===== config.mk =====
export PLATFORM = asap7
export DESIGN_NAME = keypad_scanner
export DESIGN_NICKNAME = d
export VERILOG_FILES = /design/src/rtl/keypad_scanner.sv
export SDC_FILE = /design/constraint.sdc
export NUM_CORES = 1
export LEC_CHECK = 0
export ABC_AREA = 0
export BUFFER_PORTS_ARGS = -buffer_cell BUFx2_ASAP7_75t_R
export CORE_MARGIN = 1
export CORE_UTILIZATION = 40
export CORNER = BC
export CTS_CLUSTER_SIZE = 14
export DETAILED_ROUTE_END_ITERATION = 6
export PLACE_DENSITY_LB_ADDON = 0.05
export SETUP_SLACK_MARGIN = 10.0
export SLEW_MARGIN = 20
export SYNTH_ARGS = -nofsm -noshare
export SYNTH_HDL_FRONTEND = slang
export SYNTH_SLANG_ARGS = --single-unit

===== constraint.sdc =====
# times in ps, capacitances in fF
create_clock -name clk -period 355 [get_ports clk]
set_clock_uncertainty 15 [all_clocks]
set_input_delay 35.5 -clock clk [delete_from_list [all_inputs] [get_ports clk]]
set_output_delay 35.5 -clock clk [all_outputs]
set_load 5 [all_outputs]

===== src/rtl/keypad_scanner.sv =====
// keypad_scanner: scans a 4x4 active-low hex keypad one column at a time,
// debounces a single key press, and reports it as a 4-bit hex code with a
// one-cycle valid strobe, a held flag and a display blanking flag.
module keypad_scanner #(
  parameter int SCAN_DIV = 1000,
  parameter int DEBOUNCE = 8
) (
  input  logic       clk,
  input  logic       reset,
  input  logic [3:0] row,
  output logic [3:0] col,
  output logic [3:0] data,
  output logic       valid,
  output logic       pressed,
  output logic       blank
);

  localparam int DW = $clog2(SCAN_DIV);
  localparam int MW = $clog2(DEBOUNCE + 1);
  localparam logic [DW-1:0] DIV_LAST   = DW'(SCAN_DIV - 1);
  // match_reg never has to store DEBOUNCE itself: the sample that would
  // reach it takes the action directly.
  localparam logic [MW-1:0] MATCH_LAST = MW'(DEBOUNCE - 1);

  typedef enum logic [1:0] {ST_SCAN, ST_DEBOUNCE, ST_HELD} state_t;

  state_t        state_reg, state_next;
  logic [3:0]    rs1_reg, rs_reg;
  logic [DW-1:0] div_reg, div_next;
  logic [1:0]    col_idx_reg, col_idx_next;
  logic [3:0]    col_reg, col_next;
  logic [MW-1:0] match_reg, match_next;
  logic [3:0]    cand_reg, cand_next;
  logic [3:0]    data_reg, data_next;
  logic          valid_reg, valid_next;
  logic          pressed_reg, pressed_next;
  logic          blank_reg, blank_next;

  logic       sample;
  logic       single;
  logic       advance;
  logic [3:0] low;
  logic [1:0] row_idx;
  logic [3:0] key;

  // Two-flop synchroniser for the asynchronous row inputs (idle level is high).
  always_ff @(posedge clk) begin
    if (reset) begin
      rs1_reg <= 4'b1111;
      rs_reg  <= 4'b1111;
    end else begin
      rs1_reg <= row;
      rs_reg  <= rs1_reg;
    end
  end

  assign low    = ~rs_reg;
  assign single = (low != 4'd0) && ((low & (low - 4'd1)) == 4'd0);
  assign sample = (div_reg == DIV_LAST);
  assign key    = {row_idx, col_idx_reg};

  // Position of the low row bit; only meaningful when exactly one bit is low.
  always_comb begin
    row_idx = 2'd0;
    for (int i = 3; i >= 0; i--) begin
      if (low[i]) row_idx = 2'(i);
    end
  end

  // One-hot-low column drive decoded from the next column index.
  generate
    for (genvar gi = 0; gi < 4; gi++) begin : g_col
      assign col_next[gi] = (col_idx_next != 2'(gi));
    end
  endgenerate

  // State register and all registered outputs.
  always_ff @(posedge clk) begin
    if (reset) begin
      state_reg   <= ST_SCAN;
      div_reg     <= '0;
      col_idx_reg <= 2'd0;
      col_reg     <= 4'b1110;
      match_reg   <= '0;
      cand_reg    <= 4'd0;
      data_reg    <= 4'd0;
      valid_reg   <= 1'b0;
      pressed_reg <= 1'b0;
      blank_reg   <= 1'b1;
    end else begin
      state_reg   <= state_next;
      div_reg     <= div_next;
      col_idx_reg <= col_idx_next;
      col_reg     <= col_next;
      match_reg   <= match_next;
      cand_reg    <= cand_next;
      data_reg    <= data_next;
      valid_reg   <= valid_next;
      pressed_reg <= pressed_next;
      blank_reg   <= blank_next;
    end
  end

  // Next-state logic: every decision is taken only on a sample event.
  always_comb begin
    state_next   = state_reg;
    div_next     = sample ? '0 : div_reg + DW'(1);
    match_next   = match_reg;
    cand_next    = cand_reg;
    data_next    = data_reg;
    valid_next   = 1'b0;
    pressed_next = pressed_reg;
    blank_next   = blank_reg;
    advance      = 1'b0;

    if (sample) begin
      unique case (state_reg)
        ST_SCAN: begin
          if (single) begin
            cand_next = key;
            if (MATCH_LAST == '0) begin
              // One matching sample is enough: accept straight away.
              data_next    = key;
              valid_next   = 1'b1;
              pressed_next = 1'b1;
              blank_next   = 1'b0;
              match_next   = '0;
              state_next   = ST_HELD;
            end else begin
              match_next = MW'(1);
              state_next = ST_DEBOUNCE;
            end
          end else begin
            advance = 1'b1;
          end
        end
        ST_DEBOUNCE: begin
          if (single && (key == cand_reg)) begin
            if (match_reg == MATCH_LAST) begin
              data_next    = cand_reg;
              valid_next   = 1'b1;
              pressed_next = 1'b1;
              blank_next   = 1'b0;
              match_next   = '0;
              state_next   = ST_HELD;
            end else begin
              match_next = match_reg + MW'(1);
            end
          end else begin
            // Bounce or a different pattern: abandon the candidate silently.
            match_next = '0;
            state_next = ST_SCAN;
            advance    = 1'b1;
          end
        end
        ST_HELD: begin
          if (rs_reg == 4'b1111) begin
            if (match_reg == MATCH_LAST) begin
              pressed_next = 1'b0;
              match_next   = '0;
              state_next   = ST_SCAN;
              advance      = 1'b1;
            end else begin
              match_next = match_reg + MW'(1);
            end
          end else begin
            // Any low row (same key or others) restarts the release count.
            match_next = '0;
          end
        end
        default: begin
          match_next = '0;
          state_next = ST_SCAN;
        end
      endcase
    end

    col_idx_next = advance ? col_idx_reg + 2'd1 : col_idx_reg;
  end

  assign col     = col_reg;
  assign data    = data_reg;
  assign valid   = valid_reg;
  assign pressed = pressed_reg;
  assign blank   = blank_reg;

endmodule


===== asap7_excerpts/config.mk =====
# Some lines of asap7/config.mk
# A value set with ?= is a default, which the design's own settings replace.
export DONT_USE_CELLS          = *x1p*_ASAP7* *xp*_ASAP7*
export DONT_USE_CELLS          += SDF* ICG*
export PLACE_DENSITY ?= 0.60
export MIN_ROUTING_LAYER       ?= M2
export MIN_CLK_ROUTING_LAYER   ?= M4
export MAX_ROUTING_LAYER       ?= M7

===== asap7_excerpts/tech.lef =====
# Some lines of asap7/lef/asap7_tech_1x_201209.lef
LAYER M1
  TYPE ROUTING ;
  DIRECTION VERTICAL ;
  PITCH 0.036 ;
  WIDTH 0.018 ;
END M1
LAYER M2
  TYPE ROUTING ;
  DIRECTION HORIZONTAL ;
  WIDTH 0.018 ;
  PITCH 0.045 0.036 ;
END M2
LAYER M3
  TYPE ROUTING ;
  DIRECTION VERTICAL ;
  PITCH 0.036 ;
  WIDTH 0.018 ;
END M3
LAYER M4
  TYPE ROUTING ;
  DIRECTION HORIZONTAL ;
  PITCH 0.048 ;
  WIDTH 0.024 ;
END M4
LAYER M5
  TYPE ROUTING ;
  DIRECTION VERTICAL ;
  PITCH 0.048 ;
  WIDTH 0.024 ;
END M5
LAYER M6
  TYPE ROUTING ;
  DIRECTION HORIZONTAL ;
  PITCH 0.064 ;
  WIDTH 0.032 ;
END M6
LAYER M7
  TYPE ROUTING ;
  DIRECTION VERTICAL ;
  PITCH 0.064 ;
  WIDTH 0.032 ;
  TYPE ROUTING ;
  DIRECTION VERTICAL ;
END M7
# Some lines of asap7/lef/asap7sc7p5t_28_R_1x_220121a.lef
SITE asap7sc7p5t
  CLASS CORE ;
  SIZE 0.054 BY 0.270 ;
END asap7sc7p5t

===== asap7_excerpts/setRC.tcl =====
# Some lines of asap7/setRC.tcl
# kohm/um and fF/um, for estimates until the routed wires are extracted.
set_layer_rc -layer M2 -resistance 4.62311E-02 -capacitance 1.84542E-01
set_layer_rc -layer M3 -resistance 3.63251E-02 -capacitance 1.53955E-01
set_layer_rc -layer M4 -resistance 2.03083E-02 -capacitance 1.89434E-01
set_layer_rc -layer M5 -resistance 1.93005E-02 -capacitance 1.71593E-01
set_layer_rc -layer M6 -resistance 1.18619E-02 -capacitance 1.76146E-01
set_layer_rc -layer M7 -resistance 1.25311E-02 -capacitance 1.47030E-01
set_wire_rc -signal -resistance 3.23151E-02 -capacitance 1.73323E-01
set_wire_rc -clock -resistance 5.13971E-02 -capacitance 1.44549E-01

===== asap7_excerpts/cells.lib =====
/* An excerpt, not the whole library; the values are those that the flow read. It holds, for a
   selection of cell families, the type with the most instances after synthesis of the first run. It
   also covers part of the worst setup path after layout of the first run. Some of that path's arcs
   have their delay table, with only the index points near the path's slews and loads. Where several
   tables fit an arc's edges, the slowest sets its delay; tables that set no delay on this path are
   left out. Units and nominal conditions, the same in each file, are given once. Other cells,
   attributes and tables are omitted. */
/* asap7/lib/NLDM/asap7sc7p5t_AO_RVT_FF_nldm_211120.lib.gz */
library (asap7sc7p5t_AO_RVT_FF_nldm_211120) {
  delay_model : table_lookup;
  capacitive_load_unit (1,ff);
  leakage_power_unit : "1pW";
  time_unit : "1ps";
  voltage_unit : "1V";
  nom_temperature : 0;
  nom_voltage : 0.77;
  operating_conditions (PVT_0P77V_0C) {
    process : 1;
    temperature : 0;
    voltage : 0.77;
  }
  lu_table_template (delay_template_7x7_x1) {
    variable_1 : input_net_transition;
    variable_2 : total_output_net_capacitance;
  }
  cell (AO21x1_ASAP7_75t_R) {
    area : 0.08748;
    leakage_power () {
      value : 82.0151;
    }
    pin (Y) {
      direction : output;
      function : "(A1 * A2) + (B)";
      max_capacitance : 46.08;
      timing () {
        related_pin : "B";
        timing_sense : positive_unate;
        timing_type : combinational;
        when : "(!A1 * A2)";
        cell_fall (delay_template_7x7_x1) {
          index_1 ("10, 20, 40");
          index_2 ("0.72, 1.44, 2.88");
          values ( \
            "16.1007, 18.2854, 22.0666", \
            "18.1893, 20.3957, 24.1997", \
            "21.4145, 23.7052, 27.5874" \
          );
        }
      }
    }
    pin (A1) {
      direction : input;
      capacitance : 0.620008;
      rise_capacitance : 0.620008;
      fall_capacitance : 0.611597;
    }
    pin (A2) {
      direction : input;
      capacitance : 0.634173;
      rise_capacitance : 0.634173;
      fall_capacitance : 0.634001;
    }
    pin (B) {
      direction : input;
      capacitance : 0.634463;
      rise_capacitance : 0.626818;
      fall_capacitance : 0.634463;
    }
  }
}
/* asap7/lib/NLDM/asap7sc7p5t_INVBUF_RVT_FF_nldm_220122.lib.gz */
library (asap7sc7p5t_INVBUF_RVT_FF_nldm_211120) {
  cell (INVx1_ASAP7_75t_R) {
    area : 0.04374;
    leakage_power () {
      value : 32.6162;
    }
    pin (Y) {
      direction : output;
      function : "!A";
      max_capacitance : 46.08;
    }
    pin (A) {
      direction : input;
      capacitance : 0.683716;
      rise_capacitance : 0.683678;
      fall_capacitance : 0.683716;
    }
  }
}
/* asap7/lib/NLDM/asap7sc7p5t_OA_RVT_FF_nldm_211120.lib.gz */
library (asap7sc7p5t_OA_RVT_FF_nldm_211120) {
  lu_table_template (delay_template_7x7_x1) {
    variable_1 : input_net_transition;
    variable_2 : total_output_net_capacitance;
  }
  cell (OA211x2_ASAP7_75t_R) {
    area : 0.11664;
    pin (Y) {
      direction : output;
      function : "(A1 * B * C) + (A2 * B * C)";
      max_capacitance : 92.16;
      timing () {
        related_pin : "B";
        timing_sense : positive_unate;
        timing_type : combinational;
        when : "(A1 * A2 * C)";
        cell_fall (delay_template_7x7_x1) {
          index_1 ("5, 10, 20");
          index_2 ("1.44, 2.88");
          values ( \
            "25.5709, 28.4498", \
            "27.1545, 30.0301", \
            "30.2822, 33.1619" \
          );
        }
      }
    }
    pin (A1) {
      direction : input;
      capacitance : 0.541166;
      rise_capacitance : 0.536639;
      fall_capacitance : 0.541166;
    }
    pin (A2) {
      direction : input;
      capacitance : 0.570419;
      rise_capacitance : 0.570067;
      fall_capacitance : 0.570419;
    }
    pin (B) {
      direction : input;
      capacitance : 0.437017;
      rise_capacitance : 0.437017;
      fall_capacitance : 0.430291;
    }
    pin (C) {
      direction : input;
      capacitance : 0.447261;
      rise_capacitance : 0.447261;
      fall_capacitance : 0.439142;
    }
  }
}
/* asap7/lib/NLDM/asap7sc7p5t_SIMPLE_RVT_FF_nldm_211120.lib.gz */
library (asap7sc7p5t_SIMPLE_RVT_FF_nldm_250407) {
  lu_table_template (delay_template_7x7) {
    variable_1 : input_net_transition;
    variable_2 : total_output_net_capacitance;
  }
  cell (NAND2x1_ASAP7_75t_R) {
    area : 0.08748;
    cell_leakage_power : 73.0228;
    leakage_power () {
      value : 73.0228;
    }
    pin (Y) {
      direction : output;
      function : "(!A) + (!B)";
      max_capacitance : 46.08;
    }
    pin (A) {
      direction : input;
      capacitance : 1.07898;
      rise_capacitance : 1.07898;
      fall_capacitance : 1.04531;
    }
    pin (B) {
      direction : input;
      capacitance : 1.08055;
      rise_capacitance : 1.07894;
      fall_capacitance : 1.08055;
    }
  }
  cell (OR2x6_ASAP7_75t_R) {
    area : 0.17496;
    pin (Y) {
      direction : output;
      function : "(A) + (B)";
      max_capacitance : 184.32;
      timing () {
        related_pin : "B";
        timing_sense : positive_unate;
        timing_type : combinational;
        cell_fall (delay_template_7x7) {
          index_1 ("10, 20, 40, 80");
          index_2 ("2.88, 5.76");
          values ( \
            "19.5842, 21.6025", \
            "21.9088, 23.9224", \
            "25.7401, 27.8116", \
            "31.3391, 33.5084" \
          );
        }
      }
    }
    pin (A) {
      direction : input;
      capacitance : 1.11296;
      rise_capacitance : 1.11296;
      fall_capacitance : 1.11205;
    }
    pin (B) {
      direction : input;
      capacitance : 1.10821;
      rise_capacitance : 1.08337;
      fall_capacitance : 1.10821;
    }
  }
  cell (OR3x1_ASAP7_75t_R) {
    area : 0.08748;
    cell_leakage_power : 72.8067;
    leakage_power () {
      value : 72.8067;
    }
    pin (Y) {
      direction : output;
      function : "(A) + (B) + (C)";
      max_capacitance : 46.08;
      timing () {
        related_pin : "A";
        timing_sense : positive_unate;
        timing_type : combinational;
        cell_fall (delay_template_7x7) {
          index_1 ("20, 40, 80");
          index_2 ("2.88, 5.76");
          values ( \
            "28.8915, 36.2849", \
            "33.542, 41.0852", \
            "40.2492, 47.8224" \
          );
        }
      }
      timing () {
        related_pin : "C";
        timing_sense : positive_unate;
        timing_type : combinational;
        cell_fall (delay_template_7x7) {
          index_1 ("5, 10, 20");
          index_2 ("5.76, 11.52");
          values ( \
            "33.9556, 47.627", \
            "34.8433, 48.5186", \
            "36.5426, 50.231" \
          );
        }
      }
    }
    pin (A) {
      direction : input;
      capacitance : 0.653695;
      rise_capacitance : 0.653695;
      fall_capacitance : 0.652467;
    }
    pin (B) {
      direction : input;
      capacitance : 0.613187;
      rise_capacitance : 0.60146;
      fall_capacitance : 0.613187;
    }
    pin (C) {
      direction : input;
      capacitance : 0.646268;
      rise_capacitance : 0.633163;
      fall_capacitance : 0.646268;
    }
  }
  cell (OR5x2_ASAP7_75t_R) {
    area : 0.13122;
    pin (Y) {
      direction : output;
      function : "(A) + (B) + (C) + (D) + (E)";
      max_capacitance : 92.16;
      timing () {
        related_pin : "E";
        timing_sense : positive_unate;
        timing_type : combinational;
        cell_fall (delay_template_7x7) {
          index_1 ("10, 20, 40, 80");
          index_2 ("1.44, 2.88, 5.76");
          values ( \
            "39.629, 43.2119, 48.9314", \
            "41.0687, 44.6497, 50.3752", \
            "43.5211, 47.094, 52.8211", \
            "46.9459, 50.6032, 56.4196" \
          );
        }
      }
    }
    pin (A) {
      direction : input;
      capacitance : 0.567263;
      rise_capacitance : 0.567263;
      fall_capacitance : 0.565762;
    }
    pin (B) {
      direction : input;
      capacitance : 0.522543;
      rise_capacitance : 0.511176;
      fall_capacitance : 0.522543;
    }
    pin (C) {
      direction : input;
      capacitance : 0.520554;
      rise_capacitance : 0.508496;
      fall_capacitance : 0.520554;
    }
    pin (D) {
      direction : input;
      capacitance : 0.52043;
      rise_capacitance : 0.507623;
      fall_capacitance : 0.52043;
    }
    pin (E) {
      direction : input;
      capacitance : 0.562403;
      rise_capacitance : 0.54886;
      fall_capacitance : 0.562403;
    }
  }
}
/* asap7/lib/NLDM/asap7sc7p5t_SEQ_RVT_FF_nldm_220123.lib */
library (asap7sc7p5t_SEQ_RVT_FF_nldm_220123) {
  lu_table_template (delay_template_7x7) {
    variable_1 : input_net_transition;
    variable_2 : total_output_net_capacitance;
  }
  cell (DFFHQNx1_ASAP7_75t_R) {
    area : 0.2916;
    leakage_power () {
      value : 150.698;
    }
    pin (QN) {
      direction : output;
      function : "IQN";
      max_capacitance : 46.08;
      timing () {
        related_pin : "CLK";
        timing_sense : non_unate;
        timing_type : rising_edge;
        cell_fall (delay_template_7x7) {
          index_1 ("10, 20, 40");
          index_2 ("2.88, 5.76");
          values ( \
            "43.095, 51.954", \
            "45.8049, 54.6668", \
            "49.7248, 58.5865" \
          );
        }
      }
    }
    pin (CLK) {
      direction : input;
      capacitance : 0.52201;
      rise_capacitance : 0.517449;
      fall_capacitance : 0.52201;
    }
    pin (D) {
      direction : input;
      capacitance : 0.62135;
      rise_capacitance : 0.62135;
      fall_capacitance : 0.619256;
    }
    ff (IQN,IQNN) {
      clocked_on : "CLK";
      next_state : "!D";
    }
  }
}

# After elaboration in Yosys (flattened, before gate mapping)
# Cells that the tools add are included.
totals:
  out_inout_bits: 11
  in_bits: 6
  ff_bits: 41
  elab_cells: 77
classes:
  n_mux: 27
  add_sub_neg: 4
  eq_ne: 15
  reduce_logical: 14
  n_bitwise: 5
op_table:
  columns: ["operator", "n"]
  rows:
  - ["two-way mux 2 bit", 10]
  - ["two-way mux 4 bit", 4]
  - ["!= test 2 bit, second input constant", 7]
  - ["case mux 4 bit (3 select lines)", 1]
  - ["adder 10 x 1 -> 10 bit, second input constant", 1]
  - ["equality test 10 bit, second input constant", 1]
  - ["two-way mux 1 bit", 9]
  - ["case mux 2 bit (3 select lines)", 1]
  - ["AND reduction 6 bit", 1]
  - ["AND reduction 5 bit", 1]
  - ["adder 4 x 1 -> 4 bit, second input constant", 1]
  - ["bitwise AND 4 bit", 1]
  - ["equality test 4 x 3 -> 1 bit, second input constant", 1]
  - ["equality test 4 bit", 1]
  - ["equality test 4 bit, second input constant", 1]
  - ["logical NOT 4 bit", 1]
  - ["NOT 4 bit", 1]
  - ["AND reduction 4 bit", 1]
  - ["nonzero test 2 bit", 2]
  - ["nonzero test 4 bit", 1]
  - ["OR reduction 4 bit", 1]
  - ["subtractor 4 x 1 -> 4 bit, second input constant", 1]
  - ["!= test 3 bit, second input constant", 1]
  - ["NOT 1 bit", 3]
  - ["other kinds (11)", 12]

# Logic depth before layout (Yosys ltp)
# Gate-level depths: netlist of the first run.
depth:
  ltp_word: 12
  depth_mapped: 8
  mapped_depth_nobuf: 6

# Worst setup path before layout of the first run
# No wires, ideal clock.
synth_timing:
  path_type: "register to register"
  startpoint: "reg div_reg[0]"
  endpoint: "reg cand_reg[3]"
  path_stages_with_launch: 8
  required_ps: 329.8
  setup_ps: 10.2
  path_buffers: 1
  path_slack_ps: 104.7
  synth_period_minus_slack_ps: 250.3
  t_arrival_ps: 225.2
  cell_sequence: "DFFHQNx1 -> OR3x1 -> OR5x2 -> OR2x6 -> OR3x1 -> BUFx6f -> AO21x1 -> OA211x2"
synth_via:
  elab_chain_len: 2
synth_lines:
  columns: ["element", "line_no", "text"]
  rows:
  - ["from (decl)", "29", "logic [DW-1:0] div_reg, div_next;"]
  - ["from (signal assigned)", "92", "div_reg <= div_next;"]
  - ["equality test 10 bit", "59", "assign sample = (div_reg == DIV_LAST);"]
  - ["AND reduction 3 bit (no source line)", null, null]
  - ["to (signal assigned)", "96", "cand_reg <= cand_next;"]
  - ["to (decl)", "33", "logic [3:0] cand_reg, cand_next;"]
# No other way between the ends.
# A chain may end at the register's enable or synchronous reset.

# Worst setup path in the final report of the first run
# Ends and elaborated chain as after synthesis.

# Cells and area after synthesis of the first run, for the excerpt's cell types
synth_cell_usage:
  columns: ["cell", "n", "area_um2"]
  rows:
  - ["DFFHQNx1", 41, 11.956]
  - ["INVx1", 28, 1.225]
  - ["AO21x1", 18, 1.575]
  - ["NAND2x1", 18, 1.575]
  - ["OR3x1", 17, 1.487]
  - ["OA211x2", 11, 1.283]
  - ["OR2x6", 1, 0.175]
  - ["OR5x2", 1, 0.131]
  - ["other types (24)", 99, 10.643]
  - ["total", 234, 30.049]

# Cell delays on the worst setup path of the routed design of the first run
# With extracted wires. A load is pins plus wire; the timer also models wire resistance, so a delay can differ from the table's value at that load.
layout_path_start:
  path_type: "register to register"
  launch_clock_arrival_ps: 39.5
layout_path_arcs:
  columns: ["cell", "arc", "edge_in_out", "input_wire_delay_ps", "input_slew_ps", "output_load_fF", "cell_delay_ps", "out_arrival_ps"]
  rows:
  - ["DFFHQNx1", "CLK->QN", "rise->fall", 0.0, 26.1, 5.26, 54.2, 93.7]
  - ["OR3x1", "A->Y", "fall->fall", 0.3, 37.3, 2.93, 33.0, 127.0]
  - ["OR5x2", "E->Y", "fall->fall", 0.2, 20.3, 5.21, 49.1, 176.2]
  - ["OR2x6", "B->Y", "fall->fall", 0.5, 25.1, 4.31, 23.8, 200.5]
  - ["OR3x1", "C->Y", "fall->fall", 0.4, 10.2, 6.69, 36.7, 237.6]
  - ["AO21x1", "B->Y", "fall->fall", 0.6, 39.0, 0.54, 20.7, 258.8]
  - ["OA211x2", "B->Y", "fall->fall", 0.0, 6.9, 0.65, 24.6, 283.4]
layout_path_end:
  t_arrival_ps: 283.4
  required_ps: 380.0
  path_slack_ps: 96.6

==> metrics.txt, run 1 <==
drt first pass iters 3; CP Capture Point cand_reg[3]; R2R setup slack 97 ps; CTS buffer count 5; CP Data Arrival Time 283 ps; GR peak layer M2; GR Util M2 12.8%; DRC 0; CP startpoint div_reg[0]; root buf cell BUFx2; delay of the slowest critical-path stage 54 ps; slowest CP cell DFFHQNx1; Final period util 72.8%; Crit. End Element flop; Netlist cell types 32; Clk network pwr share 29.6%; Worst R2R End cand_reg[3]; Worst path depth 6; sequential fraction of the synthesis area 39.8%; I/O Buffers 16; routing usage on M4 2.20%; CP most frequent cell OR3x1; Clock Latency Late Sink 40 ps; CP Class reg -> reg; die area 114 µm²; starting density of the core 41.6%; endpoints failing setup 0; reg2reg start div_reg[0]; endpoints failing hold 0; Peak VDD IR 0.00161 V; M4 routed WL 32 µm; ant diodes 0; Rel. slew slack 76.8%; grt total ovfl 0; Hold WS 1.09 ps; crit path cell chain OR3x1 -> OR5x2 -> OR2x6 -> OR3x1 -> AO21x1 -> OA211x2; IO Count 17; Total GRT Usage 5.64%; post-layout min period 258 ps; Max Root-Sink Buffers 2; via/cell ratio 6.28; worst min path class in -> reg; Max FO, Critical Path 8; Lkg Pwr 21.0 nW; vias in the first global route 1806; post-cts sizing count 0; row cnt 31; initial DRC count 68; layout cell share with drive strength beyond 1 28.6%; die height 10.7 µm; Post-layout nets 257; combinational power share 7.7%; element type at the critical path start flop; GR Util M3 10.9%; r2r worst-path depth 6; H-tree depth 2; Ys Warns 1; clock sink count 41; global-route wire length before repair 807 µm; flop and latch count out of synthesis 41; P_sw 0.0000701 W; via count 1972; Worst Tran Pin Value 74.1 ps; PwrDens 8620 mW/mm²; Post-Syn Nets 240; switching share of power 24.6%; Antenna Nets Post-Route 0; Area growth syn-to-layout 10.1%; CP bufs+invs 0; DRT Wirelength 497 µm; status completed; Die Wd 10.7 µm; MaxCap Viol Count 0; max FFs per register 10; M2 Routed Length 224 µm; RSZ-0062 raised after global routing false; mapped cell area 30.0 µm²; CTS tree built; WL/cell 1.58 µm; Slew Limit Fails 0; crit-path leading delay family simple AND/OR/NAND/NOR gates; Mapped Cells 234; fmax 3870 MHz; total power 0.000285 W; HPWL after DPL 372 µm; core box area 72.3 µm²; # fillers 381; pin count of the biggest net entering global routing 17; Mapped Avg Cell Area 0.128 µm²; Sequential Power Share 62.7%; Final TNS setup 0 ps; Int Power 0.000215 W; register clock-pin slew on the reported worst setup and hold paths 27 ps; WP data required 380 ps; Final GP Congestion 0.515; routed wl M3 231 µm
-- power by group through the flow --
stage / Sequential, W / Combinational (W) / Clock, W
floorplan: 0.000184 / 0.0000197 / 0
CTS: 0.000179 / 0.0000222 / 0.0000878
finish: 0.000179 / 0.0000221 / 0.0000844
detailed placement: 0.000186 / 0.0000212 / 0
global route: 0.000179 / 0.0000231 / 0.0000918
global placement: 0.000186 / 0.0000214 / 0
-- worst min path at each step --
stage                     from      endpoint  slack (ps)  depth (start not counted)
floorplan           rs1_reg[0]     rs_reg[0]          15                          1
global placement    rs1_reg[1]     rs_reg[1]          15                          1
finish                   reset  match_reg[0]           1                          2
CTS                      reset  match_reg[0]         0.6                          2
global route             reset  match_reg[0]         0.6                          2
detailed placement  rs1_reg[3]     rs_reg[3]          16                          1
-- logic make-up (layout without fill, tap and decap cells) --
family	after synthesis	in the layout	synth area share [%]
xor+xnor	6	6	3.20
buf+inv	39	57	7.04
compound gates	48	48	18.5
simple gates	100	100	31.5
flops	41	41	39.8
-- cells in the final DEF (no fill, tap or decap), types with 10 or more instances in the layout --
cell,count
DFFHQNx1,41
INVx1,28
BUFx2,28
NAND2x1,18
AO21x1,18
OR3x1,17
AND3x1,13
NOR2x1,12
OA211x2,11
OR2x2,10
-- Yosys cell counts, drive strengths merged --
master | number | share of area, %
DFFHQN | 41 | 40
INV | 28 | 4.1
AO21 | 18 | 5.2
NAND2 | 18 | 5.2
OR3 | 17 | 4.9
AND3 | 13 | 3.8
NOR2 | 12 | 3.5
BUF | 11 | 3.0
OA211 | 11 | 4.3
OR2 | 11 | 3.5
AND2 | 9 | 2.6
OR4 | 6 | 2.0
OAI21 | 5 | 1.9
AND4 | 4 | 1.4
AOI21 | 4 | 1.6
AND5 | 3 | 1.2
OR5 | 3 | 1.2
XNOR2 | 3 | 1.6
XOR2 | 3 | 1.6
AO221 | 2 | 0.97
AO31 | 2 | 1.6
NAND3 | 2 | 1.1
NOR3 | 2 | 1.1
OA21 | 2 | 0.68
AO32 | 1 | 0.39
AOI221 | 1 | 0.68
AOI22 | 1 | 0.49
OA31 | 1 | 0.73
-- layout make-up --
cell class / instances / area [µm²] / share of cell area, %
multi-input cells: 154 / 16.0 / 48.3
flip-flops and latches: 41 / 12.0 / 36.1
well taps: 62 / 1.81 / 5.46
repair buffers: 21 / 1.55 / 4.67
inverters: 28 / 1.22 / 3.70
clock buffers: 8 / 0.583 / 1.76
-- timing repair --
item	CTS	global route
hold buffers	4	0
setup buffers	0	0
hold endpoints to repair	4	0
endpoints found under the setup margin	0	0
-- routing by layer --
metal,share of wire (%),vias to the layer above
M7,0,-
M3,46,49
M6,0,0
M1,-,839
M4,6.4,10
M2,45,1074
M5,1.8,0
-- stage by stage --
| stage | std cells | utilization, % | worst slack [ps] | cell area [µm²] |
|---|---|---|---|---|
| after global routing | 314 | 45.8 | 91.5 | 33.1 |
| after CTS | 314 | 45.8 | 98.0 | 33.1 |
| after floorplan | 234 | - | 105 | 30.0 |
| final | 314 | 45.8 | 96.6 | 33.1 |
| after detailed placement | 302 | 44.6 | 94.5 | 32.2 |
| after global placement | 302 | 44.6 | 97.1 | 32.2 |
Power figures use the tool's default switching activity.
==> run 2, diff against run 1 <==
ABC_AREA = 1   (was 0)
clock period = 270 ps   (was 355 ps; I/O delays follow)
==> run 2 against run 1 <==
Effect of this change:
- non-clock buffer count grew 9
- power grew 53%
- sequential share of layout area shrank 2.3 points
- core utilization grew 1.1 points
==> metrics.txt, run 2 <==
grt total ovfl 0 (unchanged); status completed; PwrDens 12400 mW/mm² (+43%); CTS buffer count 5 (unchanged); starting density of the core 40.9% (-0.66 points); Ys Warns 1 (unchanged); element type at the critical path start flop; top cell type's share of synthesized area 38.7% (-1.1 points); CP Data Arrival Time 264 ps (-20 ps); pre-CTS setup slack 22.4 ps (-72.1 ps); ant diodes 0 (unchanged); endpoints failing hold 0 (unchanged); top post-synthesis cells by area DFFHQNx1, NAND2x1, NOR2x1; die area 116 µm² (+2.3%); via/cell ratio 5.55 (-12%); layout cell share with drive strength beyond 1 25.0% (-3.6 points); WL/cell 1.35 µm (-15%); Peak VDD IR 0.00335 V (+110%); slowest CP cell DFFHQNx1; Netlist cell types 26 (-19%); most common cell in the netlist INVx1; post-CTS setup buffer count 0 (unchanged); drt first pass iters 2 (-1); Max Root-Sink Buffers 2 (unchanged); Area growth syn-to-layout 14.5%; core box area 75.6 µm² (+4.5%); crit path cell chain NOR2x1 -> XOR2x2 -> NAND2x2 -> INVx3 -> NAND2x1 -> NOR2x1 -> AND3x1 -> AO21x1 -> NOR2x1; hold_buf cts 8 (+4); mapped cell area 30.9 µm² (+2.9%); most frequent cells in the layout INVx1, DFFHQNx1, NAND2x1; I/O Buffers 16 (unchanged); worst min path class in -> reg; Total GRT Usage 5.54% (-0.094 points); Hold WS 5.35 ps (+4.26 ps); H-tree depth 2 (unchanged); Lkg Pwr 22.1 nW (+5.1%); Synth area leader DFFHQNx1; Mapped Avg Cell Area 0.122 µm² (-4.9%); HPWL after DPL 356 µm (-4.3%); Synth top cells by count INVx1, DFFHQNx1, NAND2x1; post-layout min period 247 ps (-11.8 ps); post-cts sizing count 0 (unchanged); register clock-pin slew on the reported worst setup and hold paths 30 ps (+4 ps); Final TNS setup 0 ps (unchanged); Final GP Congestion 0.528 (+2.4%); most common cell after layout, fill and taps aside INVx1; flop and latch count out of synthesis 41 (unchanged); global-route wire length before repair 804 µm (-0.37%); CP bufs+invs 1 (+1); root buf cell BUFx2; Rel. slew slack 72.9% (-3.9 points); RSZ-0062 raised after global routing false; max FFs per register 10 (unchanged); CP Class reg -> reg; MaxCap Viol Count 0 (unchanged); IO Count 17 (unchanged); WP data required 287 ps (-93 ps); Post-layout nets 289 (+12%); crit-path leading delay family simple AND/OR/NAND/NOR gates; Post-Syn Nets 259 (+7.9%); fmax 4050 MHz (+4.8%); delay of the slowest critical-path stage 53 ps (about the same); Clock Latency Late Sink 40 ps (about the same); Antenna Nets Post-Route 0 (unchanged); CP most frequent cell NOR2x1; initial DRC count 18 (-74%); Slew Limit Fails 0 (unchanged); Final period util 91.4% (+19 points); CTS tree built; Mapped Cells 253 (+8.1%); via count 1931 (-2.1%); final worst slack 23.3 ps (-73.2 ps); pin count of the biggest net entering global routing 22 (+5); clock sink count 41 (unchanged); Worst Tran Pin Value 86.7 ps (+12.6 ps); sequential fraction of the synthesis area 38.7% (-1.1 points); die height 10.8 µm (+1.2%); Crit. End Element flop; endpoints failing setup 0 (unchanged); asr flop ratio synth 0% (unchanged); Die Wd 10.8 µm (+1.2%); DRC 0 (unchanged); vias in the first global route 1837 (+1.7%); DRT Wirelength 469 µm (-5.6%); # fillers 414 (+8.7%); total power 0.000437 W (+53%); row cnt 32 (+3.2%); Top FF cell, synth DFFHQNx1; Max FO, Critical Path 10 (+2)
[run 2: cell types whose count changed after synthesis, sizes merged, moves of 9 or more]
cell | before | now
NAND2 | 18 | 33
NOR2 | 12 | 30
OA211 | 11 | 2
AOI21 | 4 | 17
OR3 | 17 | 0
INV | 28 | 46
[run 2: area by class of cell]
cell class | instances | area [µm²] | area share [%]
clock inverters | 1 | 0.0729 | 0.206
clock buffers | 7 | 0.919 | 2.60
repair buffers | 30 | 2.27 | 6.43
multi-input cells | 159 | 16.2 | 45.9
flip-flops and latches | 41 | 12.0 | 33.8
well taps | 64 | 1.87 | 5.27
inverters | 46 | 2.06 | 5.81
[run 2: worst reg2reg max path, stage by stage (launching register included)]
cell	delay, ps
DFFHQNx1	53
NOR2x1	23
XOR2x2	28
NAND2x2	15
INVx3	9
NAND2x1	14
NOR2x1	12
AND3x1	33
AO21x1	29
NOR2x1	7
[run 2: path summary, 6_finish.rpt]
path              start            to  slack, ps  cells past startpoint
max           rs_reg[3]       data[3]         23                      9
min               reset  match_reg[2]          5                      3
max reg2reg   rs_reg[3]       data[3]         23                      9
min reg2reg  rs1_reg[0]     rs_reg[0]         16                      1
[run 2: cells by family after synthesis]
kind of cell | Yosys count | synth area share [%]
AOI/OAI and AO/OA | 57 | 20.3
xor gates and xnor gates | 7 | 3.63
buffers and inverters | 53 | 8.77
DFF | 41 | 38.7
and+or+nand+nor | 95 | 28.6
[run 2: routing by layer]
| layer | routed length (µm) | up-vias | GRT usage (%) |
|---|---|---|---|
| M1 | - | 850 | - |
| M2 | 205 | 1021 | 12.3 |
| M3 | 223 | 49 | 10.9 |
| M4 | 29 | 11 | 2.14 |
| M5 | 11 | 0 | 1.70 |
| M6 | 0 | 0 | 0 |
| M7 | 0 | - | 0 |
[run 2: per-stage QoR]
stage                     instance area [µm²]  utilization (%)  instances
after global routing                     35.4             46.8        348
after CTS                                35.4             46.8        348
final                                    35.4             46.8        348
after detailed placement                 33.8             44.7        332
after floorplan                          30.9                -        253
after global placement                   33.8             44.7        332
[run 2: power by group]
part | internal, W | switching, W
clock network | 0.0000854 | 0.0000798
registers | 0.000230 | 0.00000309
logic | 0.0000146 | 0.0000242
